[config.mk]
export PLATFORM = ihp-sg13g2
export DESIGN_NAME = car_led_decoder
export DESIGN_NICKNAME = d
export VERILOG_FILES = /design/src/rtl/car_led_decoder.sv
export SDC_FILE = /design/constraint.sdc
export NUM_CORES = 1
export LEC_CHECK = 0
export BUFFER_PORTS_ARGS = -buffer_cell sg13g2_buf_2
export CAP_MARGIN = 20
export CORE_MARGIN = 20
export CORE_UTILIZATION = 35
export DETAILED_ROUTE_END_ITERATION = 6
export PLACE_DENSITY = 0.52
export SLEW_MARGIN = 0
export SYNTH_ARGS = -nofsm -noshare
export SYNTH_HDL_FRONTEND = slang
export SYNTH_SLANG_ARGS = --single-unit
[constraint.sdc]
create_clock -name clk -period 1.85 [get_ports clk]
set_clock_uncertainty 0.1 [all_clocks]
set_input_delay 0.185 -clock clk [delete_from_list [all_inputs] [get_ports clk]]
set_output_delay 0.185 -clock clk [all_outputs]
set_load 0.005 [all_outputs]
[src/rtl/car_led_decoder.sv]
// car_led_decoder: recovers the driver command from the two 3-bit tail-light
// patterns seen on the rear-light bus, and flags illegal or broken sequences.
//
// Optional feature macro: CAR_LED_DEC_HOLD_EN
//   When defined, an unmatched decision keeps the last valid mode for up to HOLD cycles.
//   When undefined, an unmatched decision drives mode=7 on the same edge.
//
// Ports:
//   clk            in   system clock, rising edge
//   reset          in   synchronous active-low reset
//   led_left       in   [2:0] left lamp pattern (bit0=a, bit1=b, bit2=c)
//   led_right      in   [2:0] right lamp pattern
//   mode           out  [2:0] decoded command (0..6, 7 = unknown)
//   valid          out  mode != 7
//   left_det       out  mode in {1,4}
//   right_det      out  mode in {2,5}
//   brake_det      out  mode in {3,4,5}
//   emergency_det  out  mode == 6
//   error          out  one-cycle pulse on an illegal sample or both sides sweeping
//   error_cnt      out  [7:0] saturating count of error pulses
module car_led_decoder #(
    parameter int unsigned LOCK   = 4,
    parameter int unsigned STEADY = 2,
    parameter int unsigned HOLD   = 3
) (
    input  logic       clk,
    input  logic       reset,
    input  logic [2:0] led_left,
    input  logic [2:0] led_right,
    output logic [2:0] mode,
    output logic       valid,
    output logic       left_det,
    output logic       right_det,
    output logic       brake_det,
    output logic       emergency_det,
    output logic       error,
    output logic [7:0] error_cnt
);

`ifdef CAR_LED_DEC_HOLD_EN
    localparam int unsigned HOLD_MAX = HOLD;
`else
    localparam int unsigned HOLD_MAX = 0;
`endif

    localparam int unsigned LW = $clog2(LOCK + 1);
    localparam int unsigned SW = $clog2(STEADY + 1);
    localparam int unsigned HW = (HOLD_MAX < 1) ? 1 : $clog2(HOLD_MAX + 1);

    localparam logic [LW-1:0] LOCK_V   = LW'(LOCK);
    localparam logic [SW-1:0] STEADY_V = SW'(STEADY);
    localparam logic [HW-1:0] HOLD_V   = HW'(HOLD_MAX);

    localparam logic [2:0] P_OFF = 3'b000;
    localparam logic [2:0] P_ONE = 3'b001;
    localparam logic [2:0] P_TWO = 3'b011;
    localparam logic [2:0] P_ALL = 3'b111;

    localparam logic [2:0] M_STRAIGHT = 3'd0;
    localparam logic [2:0] M_LEFT     = 3'd1;
    localparam logic [2:0] M_RIGHT    = 3'd2;
    localparam logic [2:0] M_BRAKE    = 3'd3;
    localparam logic [2:0] M_LBRAKE   = 3'd4;
    localparam logic [2:0] M_RBRAKE   = 3'd5;
    localparam logic [2:0] M_EMERG    = 3'd6;
    localparam logic [2:0] M_UNKNOWN  = 3'd7;

    function automatic logic is_legal(input logic [2:0] p);
        return (p == P_OFF) || (p == P_ONE) || (p == P_TWO) || (p == P_ALL);
    endfunction

    // OFF or ALL: the only patterns that can be held steady or toggled
    function automatic logic is_end(input logic [2:0] p);
        return (p == P_OFF) || (p == P_ALL);
    endfunction

    function automatic logic is_succ(input logic [2:0] prev, input logic [2:0] cur);
        return (prev == P_OFF && cur == P_ONE) || (prev == P_ONE && cur == P_TWO) ||
               (prev == P_TWO && cur == P_ALL) || (prev == P_ALL && cur == P_OFF);
    endfunction

    function automatic logic [LW-1:0] sweep_next(input logic [2:0] prev, input logic [2:0] cur,
                                                 input logic [LW-1:0] cnt);
        if (!is_succ(prev, cur)) return '0;
        return (cnt >= LOCK_V) ? LOCK_V : cnt + LW'(1);
    endfunction

    function automatic logic [SW-1:0] steady_next(input logic [2:0] prev, input logic [2:0] cur,
                                                  input logic [SW-1:0] cnt);
        if (!is_end(cur)) return '0;
        if (cur != prev) return SW'(1);
        return (cnt >= STEADY_V) ? STEADY_V : cnt + SW'(1);
    endfunction

    // Tracker state
    logic [2:0]    prev_l_q, prev_r_q;
    logic [LW-1:0] sw_l_q, sw_r_q, sw_l_d, sw_r_d, em_q, em_d;
    logic [SW-1:0] st_l_q, st_r_q, st_l_d, st_r_d;
    logic          error_q, error_d;
    logic [7:0]    error_cnt_q, error_cnt_d;

    // Output state
    logic [2:0]    mode_q, mode_d, dec;
    logic [HW-1:0] hold_q, hold_d;
    logic [3:0]    det_q, det_d;  // {emergency, brake, right, left}

    always_comb begin
        sw_l_d = sweep_next(prev_l_q, led_left, sw_l_q);
        sw_r_d = sweep_next(prev_r_q, led_right, sw_r_q);
        st_l_d = steady_next(prev_l_q, led_left, st_l_q);
        st_r_d = steady_next(prev_r_q, led_right, st_r_q);

        em_d = '0;
        if (led_left == led_right && is_end(led_left) &&
            led_left != prev_l_q && led_right != prev_r_q) begin
            em_d = (em_q >= LOCK_V) ? LOCK_V : em_q + LW'(1);
        end

        error_d = !is_legal(led_left) || !is_legal(led_right) ||
                  (sw_l_d >= LOCK_V && sw_r_d >= LOCK_V);
        error_cnt_d = (error_d && error_cnt_q != 8'hFF) ? error_cnt_q + 8'd1 : error_cnt_q;
    end

    // Decision uses the registered trackers, giving one cycle of latency to mode
    always_comb begin
        logic l_sweep, r_sweep, l_off, l_all, r_off, r_all;
        l_sweep = sw_l_q >= LOCK_V;
        r_sweep = sw_r_q >= LOCK_V;
        l_off   = st_l_q >= STEADY_V && prev_l_q == P_OFF;
        l_all   = st_l_q >= STEADY_V && prev_l_q == P_ALL;
        r_off   = st_r_q >= STEADY_V && prev_r_q == P_OFF;
        r_all   = st_r_q >= STEADY_V && prev_r_q == P_ALL;

        dec = M_UNKNOWN;
        if (em_q >= LOCK_V)          dec = M_EMERG;
        else if (l_sweep && r_off)   dec = M_LEFT;
        else if (l_sweep && r_all)   dec = M_LBRAKE;
        else if (r_sweep && l_off)   dec = M_RIGHT;
        else if (r_sweep && l_all)   dec = M_RBRAKE;
        else if (l_off && r_off)     dec = M_STRAIGHT;
        else if (l_all && r_all)     dec = M_BRAKE;

        mode_d = dec;
        hold_d = '0;
        if (error_q) begin
            mode_d = M_UNKNOWN;
        end else if (HOLD_MAX != 0 && dec == M_UNKNOWN && mode_q != M_UNKNOWN &&
                     hold_q != HOLD_V) begin
            mode_d = mode_q;
            hold_d = hold_q + HW'(1);
        end

        det_d[0] = (mode_d == M_LEFT) || (mode_d == M_LBRAKE);
        det_d[1] = (mode_d == M_RIGHT) || (mode_d == M_RBRAKE);
        det_d[2] = (mode_d == M_BRAKE) || (mode_d == M_LBRAKE) || (mode_d == M_RBRAKE);
        det_d[3] = (mode_d == M_EMERG);
    end

    always_ff @(posedge clk) begin
        if (!reset) begin
            prev_l_q    <= P_OFF;
            prev_r_q    <= P_OFF;
            sw_l_q      <= '0;
            sw_r_q      <= '0;
            st_l_q      <= '0;
            st_r_q      <= '0;
            em_q        <= '0;
            error_q     <= 1'b0;
            error_cnt_q <= '0;
            mode_q      <= M_UNKNOWN;
            hold_q      <= '0;
            det_q       <= '0;
        end else begin
            prev_l_q    <= led_left;
            prev_r_q    <= led_right;
            sw_l_q      <= sw_l_d;
            sw_r_q      <= sw_r_d;
            st_l_q      <= st_l_d;
            st_r_q      <= st_r_d;
            em_q        <= em_d;
            error_q     <= error_d;
            error_cnt_q <= error_cnt_d;
            mode_q      <= mode_d;
            hold_q      <= hold_d;
            det_q       <= det_d;
        end
    end

    assign mode          = mode_q;
    assign valid         = (mode_q != M_UNKNOWN);
    assign left_det      = det_q[0];
    assign right_det     = det_q[1];
    assign brake_det     = det_q[2];
    assign emergency_det = det_q[3];
    assign error         = error_q;
    assign error_cnt     = error_cnt_q;

endmodule

==> impl_metrics.py, run 1 <==
metrics = {
    "cts": {
        "cts.path.max_buffers": 2,
        "clk_latency_ps": 220,
        "cts-root-buf": "buf_4",
        "cts_made_buffers": 9,
        "cts.sinks": 35,
        "cts_tree": "built",
        "htree_num_levels": 3,
        "path_clk_slew_ps": 40,
    },
    "floorplan": {
        "fp.dieW_microns": 139,
        "num_rows": 25,
        "die_area_sq_mm": 0.0192,
        "ios": 25,
        "n_tap_cell": 0,
        "coreArea_sq_mm": 0.00930,
        "initial_core_util_pct": 36.6,
        "die_h_microns": 139,
    },
    "worst_setup_path": {
        "crit_required_ps": 1850,
        "worst-setup-path-type": "in2reg",
        "end_kind": "register",
        "worstPathArrival_ps": 1680,
        "worstSetupStartpointType": "input port",
        "crit_fanout": 8,
    },
    "pwr": {
        "pwr-share-clk_pct": 24.2,
        "peakVddDrop_mv": 2.75,
        "pwr-share-seq_pct": 69.6,
        "sw_frac_of_total_pct": 16.6,
        "p_per_area_mw_per_mm2": 385,
        "switching_power_uw": 251,
        "p_int_mw": 1.26,
        "combPwrFrac_pct": 6.3,
        "p_leak_nw": 347,
    },
    "timing": {
        "slew_viol_final": 0,
        "fmax_mhz": 596,
        "rsz0062_at_grt": "no",
        "hold_viol": 0,
        "drv_fanout": 0,
        "setup_viol": 0,
        "period_needed_ps": 1680,
        "post-route-period-util_pct": 90.7,
        "maxSlewHeadroom_pct": 90.5,
        "tightest_slew_ps": 238,
        "setup_tns_ps": 0,
    },
    "drt": {
        "drt-initial-drc-count": 121,
        "vias": 1458,
        "drc_errors": 0,
        "dr_wl_metal4_microns": 39,
        "wl_metal3_microns": 2510,
        "routed_wl_microns": 5260,
        "routed_via_density": 5.46,
        "wl_per_cell_microns": 19.7,
        "drt-metal2-wl_microns": 2710,
        "first_pass_iters": 4,
        "ant_nets": 0,
    },
    "global_route": {
        "gr-usage-all-layers_pct": 4.08,
        "grt_overflow": 0,
        "antenna_found_initial": 0,
        "grt_pass1_wl_microns": 8760,
        "grt_pass1_vias": 1552,
        "grt_start_max_net_pins": 9,
    },
    "finish": {
        "finalInstanceArea_sq_mm": 0.00393,
        "n_fill_cell": 588,
        "fin_util_pct": 42.3,
        "stdcell_count": 267,
        "drive_gt1_share_pct": 15.4,
        "n_antenna_cell": 0,
        "syn_to_final_growth_pct": 15.6,
        "nNetsFinal": 272,
    },
    "logic_synthesis": {
        "yosysWarnings": 1,
        "syn-cell-area_sq_mm": 0.00340,
        "yosysUniqueCellTypes": 29,
        "synth-seq-cells": 35,
        "syn_inst": 197,
        "syn_avg_cell_area_sq_um": 17.3,
        "seq_area_frac_synth_pct": 50.4,
        "synth_flop_cell": "dfrbpq_1",
    },
    "placement": {
        "postPlaceCellArea_sq_mm": 0.00376,
        "gp_congestion": 0.479,
        "dp.cells": 252,
        "hpwl_microns": 4070,
        "io_buffers": 24,
    },
    "run_status": {
        "status": "finished, final reports clean",
    },
    "min_path": {
        "hold_path_class": "in2reg",
    },
    "flow_run": {
        "cap_violations": 0,
    },
}
-- worst paths after layout --
| kind | from | to | slack [ps] | cells past startpoint |
|---|---|---|---|---|
| worst max-delay path | led_left[1] | error_cnt[2] | 170 | 10 |
| worst min-delay path | led_right[1] | prev_r_q[1] | 50 | 2 |
| worst max register to register | error_cnt[1] | error_cnt[2] | 380 | 7 |
| worst min register to register | sw_l_q[0] | sw_l_q[0] | 180 | 1 |
-- logic make-up (layout without fill, tap and decap cells) --
logic type	after synthesis	after routing	synth area share [%]
compound gates	29	29	8.32
other cells	1	35	0.213
simple gates	101	101	29.0
buf+inv	16	52	5.60
flops	35	35	50.4
xor+xnor	15	15	6.40
-- cell usage after synthesis, drive strengths merged, types with 2 or more instances --
cell type / instances / area (sq um)
or3: 4 / 50.8
or4: 2 / 29.0
o21ai: 15 / 136
a21oi: 12 / 125
inv: 7 / 38.1
nand2b: 2 / 18.1
nand4: 11 / 120
xnor2: 11 / 160
a22oi: 2 / 21.7
or2: 5 / 45.4
nor2b: 5 / 45.4
and4: 3 / 43.5
and3: 5 / 63.5
nor3: 14 / 149
dfrbpq: 35 / 1710
nand3: 10 / 90.7
and2: 11 / 99.8
xor2: 4 / 58.1
buf: 9 / 152
nor2: 12 / 87.1
nor4: 3 / 32.7
nand2: 12 / 87.1
nand3b: 2 / 25.4
-- critical path: stages --
cell           delay (ps)
dlygate4sd3_1         360
buf_2                  90
buf_1                 140
or2_1                 130
a22oi_1               150
nand4_1               200
nand4_1                70
buf_1                 180
or3_1                 130
a21oi_2                50
-- cell type report --
cell class / count / area (sq um) / area share [%]
Sequential cell: 35 / 1710 / 43.6
Multi-Input combinational cell: 145 / 1490 / 37.9
Timing Repair Buffer: 31 / 278 / 7.06
Tie cell: 35 / 254 / 6.46
Clock buffer: 9 / 131 / 3.32
Inverter: 7 / 38.1 / 0.970
Clock inverter: 5 / 27.2 / 0.693
-- layout by cell type, fill, tap and decap left out --
| cell type | Yosys | layout |
|---|---|---|
| buf_2 | 0 | 24 |
| tiehi | 1 | 35 |
| buf_1 | 2 | 6 |
| nand3_1 | 10 | 10 |
| and4_1 | 3 | 3 |
| xnor2_1 | 11 | 11 |
| nor3_2 | 3 | 3 |
| or3_1 | 4 | 4 |
| xor2_1 | 4 | 4 |
| and3_1 | 3 | 3 |
| inv_1 | 7 | 12 |
| nor2b_1 | 5 | 5 |
| a21oi_1 | 9 | 9 |
| dfrbpq_1 | 35 | 35 |
| nor3_1 | 11 | 11 |
| buf_4 | 3 | 9 |
| nand2_1 | 12 | 12 |
| nand2b_1 | 2 | 2 |
| and3_2 | 2 | 2 |
| o21ai_1 | 15 | 15 |
| dlygate4sd3_1 | 0 | 1 |
| or2_1 | 5 | 5 |
| or4_1 | 2 | 2 |
| nor2_1 | 12 | 12 |
| nand3b_1 | 2 | 2 |
| nand4_1 | 11 | 11 |
| nor4_1 | 3 | 3 |
| a21oi_2 | 3 | 3 |
| a22oi_1 | 2 | 2 |
| and2_1 | 11 | 11 |
-- registers in the layout (all words and copies together) (netlist names), 2 cells and up --
register,count
det_q,4
em_q,3
error_cnt,8
mode,3
prev_l_q,3
prev_r_q,3
st_l_q,2
st_r_q,2
sw_l_q,3
sw_r_q,3
-- routing by layer --
| metal | vias to the layer above | GRT usage (%) | share of wire (%) |
|---|---|---|---|
| Metal1 | 816 | - | - |
| Metal2 | 632 | 9.52 | 52 |
| Metal3 | 10 | 7.08 | 48 |
| Metal4 | 0 | 0 | 0.74 |
| Metal5 | - | 0 | 0 |
-- what timing repair did --
item,4_1_cts,5_1_grt
resized for setup,0,0
setup buffers,0,0
hold buffers,0,1
endpoints found under the setup margin,0,0
hold endpoints to repair,0,1
-- metrics by stage --
| stage | power [mW] | worst slack, ps | hold WS [ps] |
|---|---|---|---|
| floorplan | 1.14 | 631 | 158 |
| global placement | 1.16 | 315 | 177 |
| detailed placement | 1.16 | 303 | 175 |
| CTS | 1.53 | 358 | 11.2 |
| global route | 1.58 | 84.7 | 34.1 |
| finish | 1.51 | 172 | 45.1 |
-- power by group through the flow --
stage	Clock [mW]	Sequential [mW]	Combinational, mW
final	0.366	1.05	0.0946
after global routing	0.415	1.05	0.108
after CTS	0.387	1.05	0.0943
after detailed placement	0	1.06	0.0940
after global placement	0	1.06	0.0932
after floorplan	0	1.06	0.0828
No activity file was read; power rests on OpenSTA's default activity.
==> run 2: changes to the inputs <==
Settings changed: SETUP_SLACK_MARGIN set to 0.4.
==> run 2 against run 1 <==
  * Global-route usage hardly changed
  * Critical path depth is 3 lower
  * Power is 0.12% higher
  * Worst hold slack worse by 0.64 ps
==> impl_metrics.py, run 2 (synthesized netlist as in run 1, its figures left out) <==
metrics = {
    "finish": {
        "syn_to_final_growth_pct": 16.0,
        "mostFrequentLayoutCells": "tiehi (35), dfrbpq_1 (34), buf_2 (25)",
        "largest_reg_flops": 8,
        "drive_gt1_share_pct": 16.4,
        "layout_commonest_cell": "tiehi",
        "nNetsFinal": 273,
        "n_antenna_cell": 0,
    },
    "global_route": {
        "grt_pass1_vias": 1554,
        "grt_overflow": 0,
        "grt_pass1_wl_microns": 8780,
        "antenna_found_initial": 0,
        "grt_start_max_net_pins": 9,
        "gr-usage-all-layers_pct": 4.09,
    },
    "min_path": {
        "hold_path_class": "in2reg",
        "worstHoldStart": "led_right[1]",
    },
    "pwr": {
        "p_per_area_mw_per_mm2": 384,
        "pwr-share-seq_pct": 69.5,
        "p_int_mw": 1.26,
        "p_leak_nw": 346,
        "peakVddDrop_mv": 2.79,
        "pwr-share-clk_pct": 24.2,
        "sw_frac_of_total_pct": 16.6,
        "combPwrFrac_pct": 6.3,
        "switching_power_uw": 251,
    },
    "floorplan": {
        "coreArea_sq_mm": 0.00930,
        "num_rows": 25,
        "die_area_sq_mm": 0.0192,
        "die_h_microns": 139,
        "initial_core_util_pct": 36.6,
        "ios": 25,
        "fp.dieW_microns": 139,
        "n_tap_cell": 0,
    },
    "worst_setup_path": {
        "worst-setup-path-type": "reg2reg",
        "end_kind": "register",
        "crit_fanout": 8,
        "crit_end": "error_cnt[2]",
        "r2r-start": "prev_l_q[2]",
        "reg2reg_to": "error_cnt[2]",
        "crit_required_ps": 1850,
        "worstPathArrival_ps": 1340,
        "r2r_cells": 7,
        "rrSetupSlack_ps": 510,
        "critical_path.startpoint": "prev_l_q[2]",
        "worstSetupStartpointType": "register",
    },
    "cts": {
        "clk_latency_ps": 220,
        "cts-root-buf": "buf_4",
        "cts.sinks": 35,
        "cts_tree": "built",
        "cts_made_buffers": 9,
        "path_clk_slew_ps": 40,
        "cts.path.max_buffers": 2,
        "htree_num_levels": 3,
    },
    "drt": {
        "routed_via_density": 5.45,
        "routed_wl_microns": 5270,
        "drt-initial-drc-count": 118,
        "first_pass_iters": 4,
        "drc_errors": 0,
        "vias": 1461,
        "ant_nets": 0,
        "wl_per_cell_microns": 19.7,
    },
    "timing": {
        "rsz0062_at_grt": "no",
        "post-route-period-util_pct": 72.7,
        "hold_viol": 0,
        "tightest_slew_ps": 229,
        "maxSlewHeadroom_pct": 90.9,
        "period_needed_ps": 1340,
        "slew_viol_final": 0,
        "setup_viol": 0,
        "layout_setup_ws_ps": 506,
        "fmax_mhz": 744,
        "drv_fanout": 0,
        "setup_tns_ps": 0,
    },
    "placement": {
        "io_buffers": 24,
        "gp_congestion": 0.479,
        "hpwl_microns": 4070,
        "pre_cts_ws_ps": 303,
    },
    "run_status": {
        "status": "finished, final reports clean",
    },
    "flow_run": {
        "cap_violations": 0,
    },
}
-- run 2: changes by cell type in the layout (fill, tap and decap cells not counted), sizes merged --
cell	before	now
buf	39	40
-- run 2: area by class of cell --
class	instances	area, sq um
Fill cell	589	5350
Sequential cell	35	1720
Multi-Input combinational cell	145	1490
Timing Repair Buffer	32	287
Tie cell	35	254
Clock buffer	9	131
Inverter	7	38.1
Clock inverter	5	27.2
-- run 2: metrics by stage --
stage | power (mW) | instance area (sq um) | utilization (%) | hold slack, ps | cells
after detailed placement | 1.16 | 3760 | 40.4 | 175 | 252
final | 1.51 | 3940 | 42.4 | 44.5 | 268
after CTS | 1.53 | 3920 | 42.1 | 11.2 | 266
after floorplan | 1.14 | 3650 | - | 158 | 231
after global placement | 1.16 | 3760 | 40.4 | 177 | 252
after global routing | 1.58 | 3940 | 42.4 | 34.2 | 268
-- run 2: worst min-delay path by stage --
stage / to / slack (ps) / cells past startpoint
final: prev_r_q[1] / 40 / 2
after global routing: prev_r_q[1] / 30 / 2
after floorplan: em_q[0] / 160 / 1
after detailed placement: sw_r_q[0] / 180 / 1
after global placement: sw_l_q[0] / 180 / 1
after CTS: prev_l_q[1] / 10 / 2
-- run 2: repair_timing --
| action | CTS | global route |
|---|---|---|
| hold buffers | 0 | 1 |
| pin swaps | 1 | 0 |
| endpoints found under the hold margin | 0 | 1 |
| gates resized for setup | 1 | 2 |
| setup buffers | 0 | 1 |
| setup endpoints to repair | 5 | 6 |
-- run 2: layer usage --
metal | part of all wire, % | vias to the layer above | GRT usage (%) | wire (microns)
Metal1 | - | 818 | - | -
Metal2 | 52 | 633 | 9.57 | 2720
Metal3 | 48 | 10 | 7.08 | 2510
Metal4 | 0.74 | 0 | 0 | 39
Metal5 | 0 | - | 0 | 0
-- run 2: worst max-delay path, cell delays in order (launching register included) --
cell      delay (ps)
dfrbpq_1         240
nand2b_1         130
or4_1            210
nand4_1           60
nand4_1          120
buf_2            140
or3_1            150
a21oi_2           60
-- run 2: power by group through the flow --
stage	clock network (mW)	logic [mW]	registers, mW
CTS	0.387	0.0943	1.05
finish	0.367	0.0952	1.05
global route	0.415	0.109	1.05
floorplan	0	0.0828	1.06
detailed placement	0	0.0940	1.06
global placement	0	0.0932	1.06
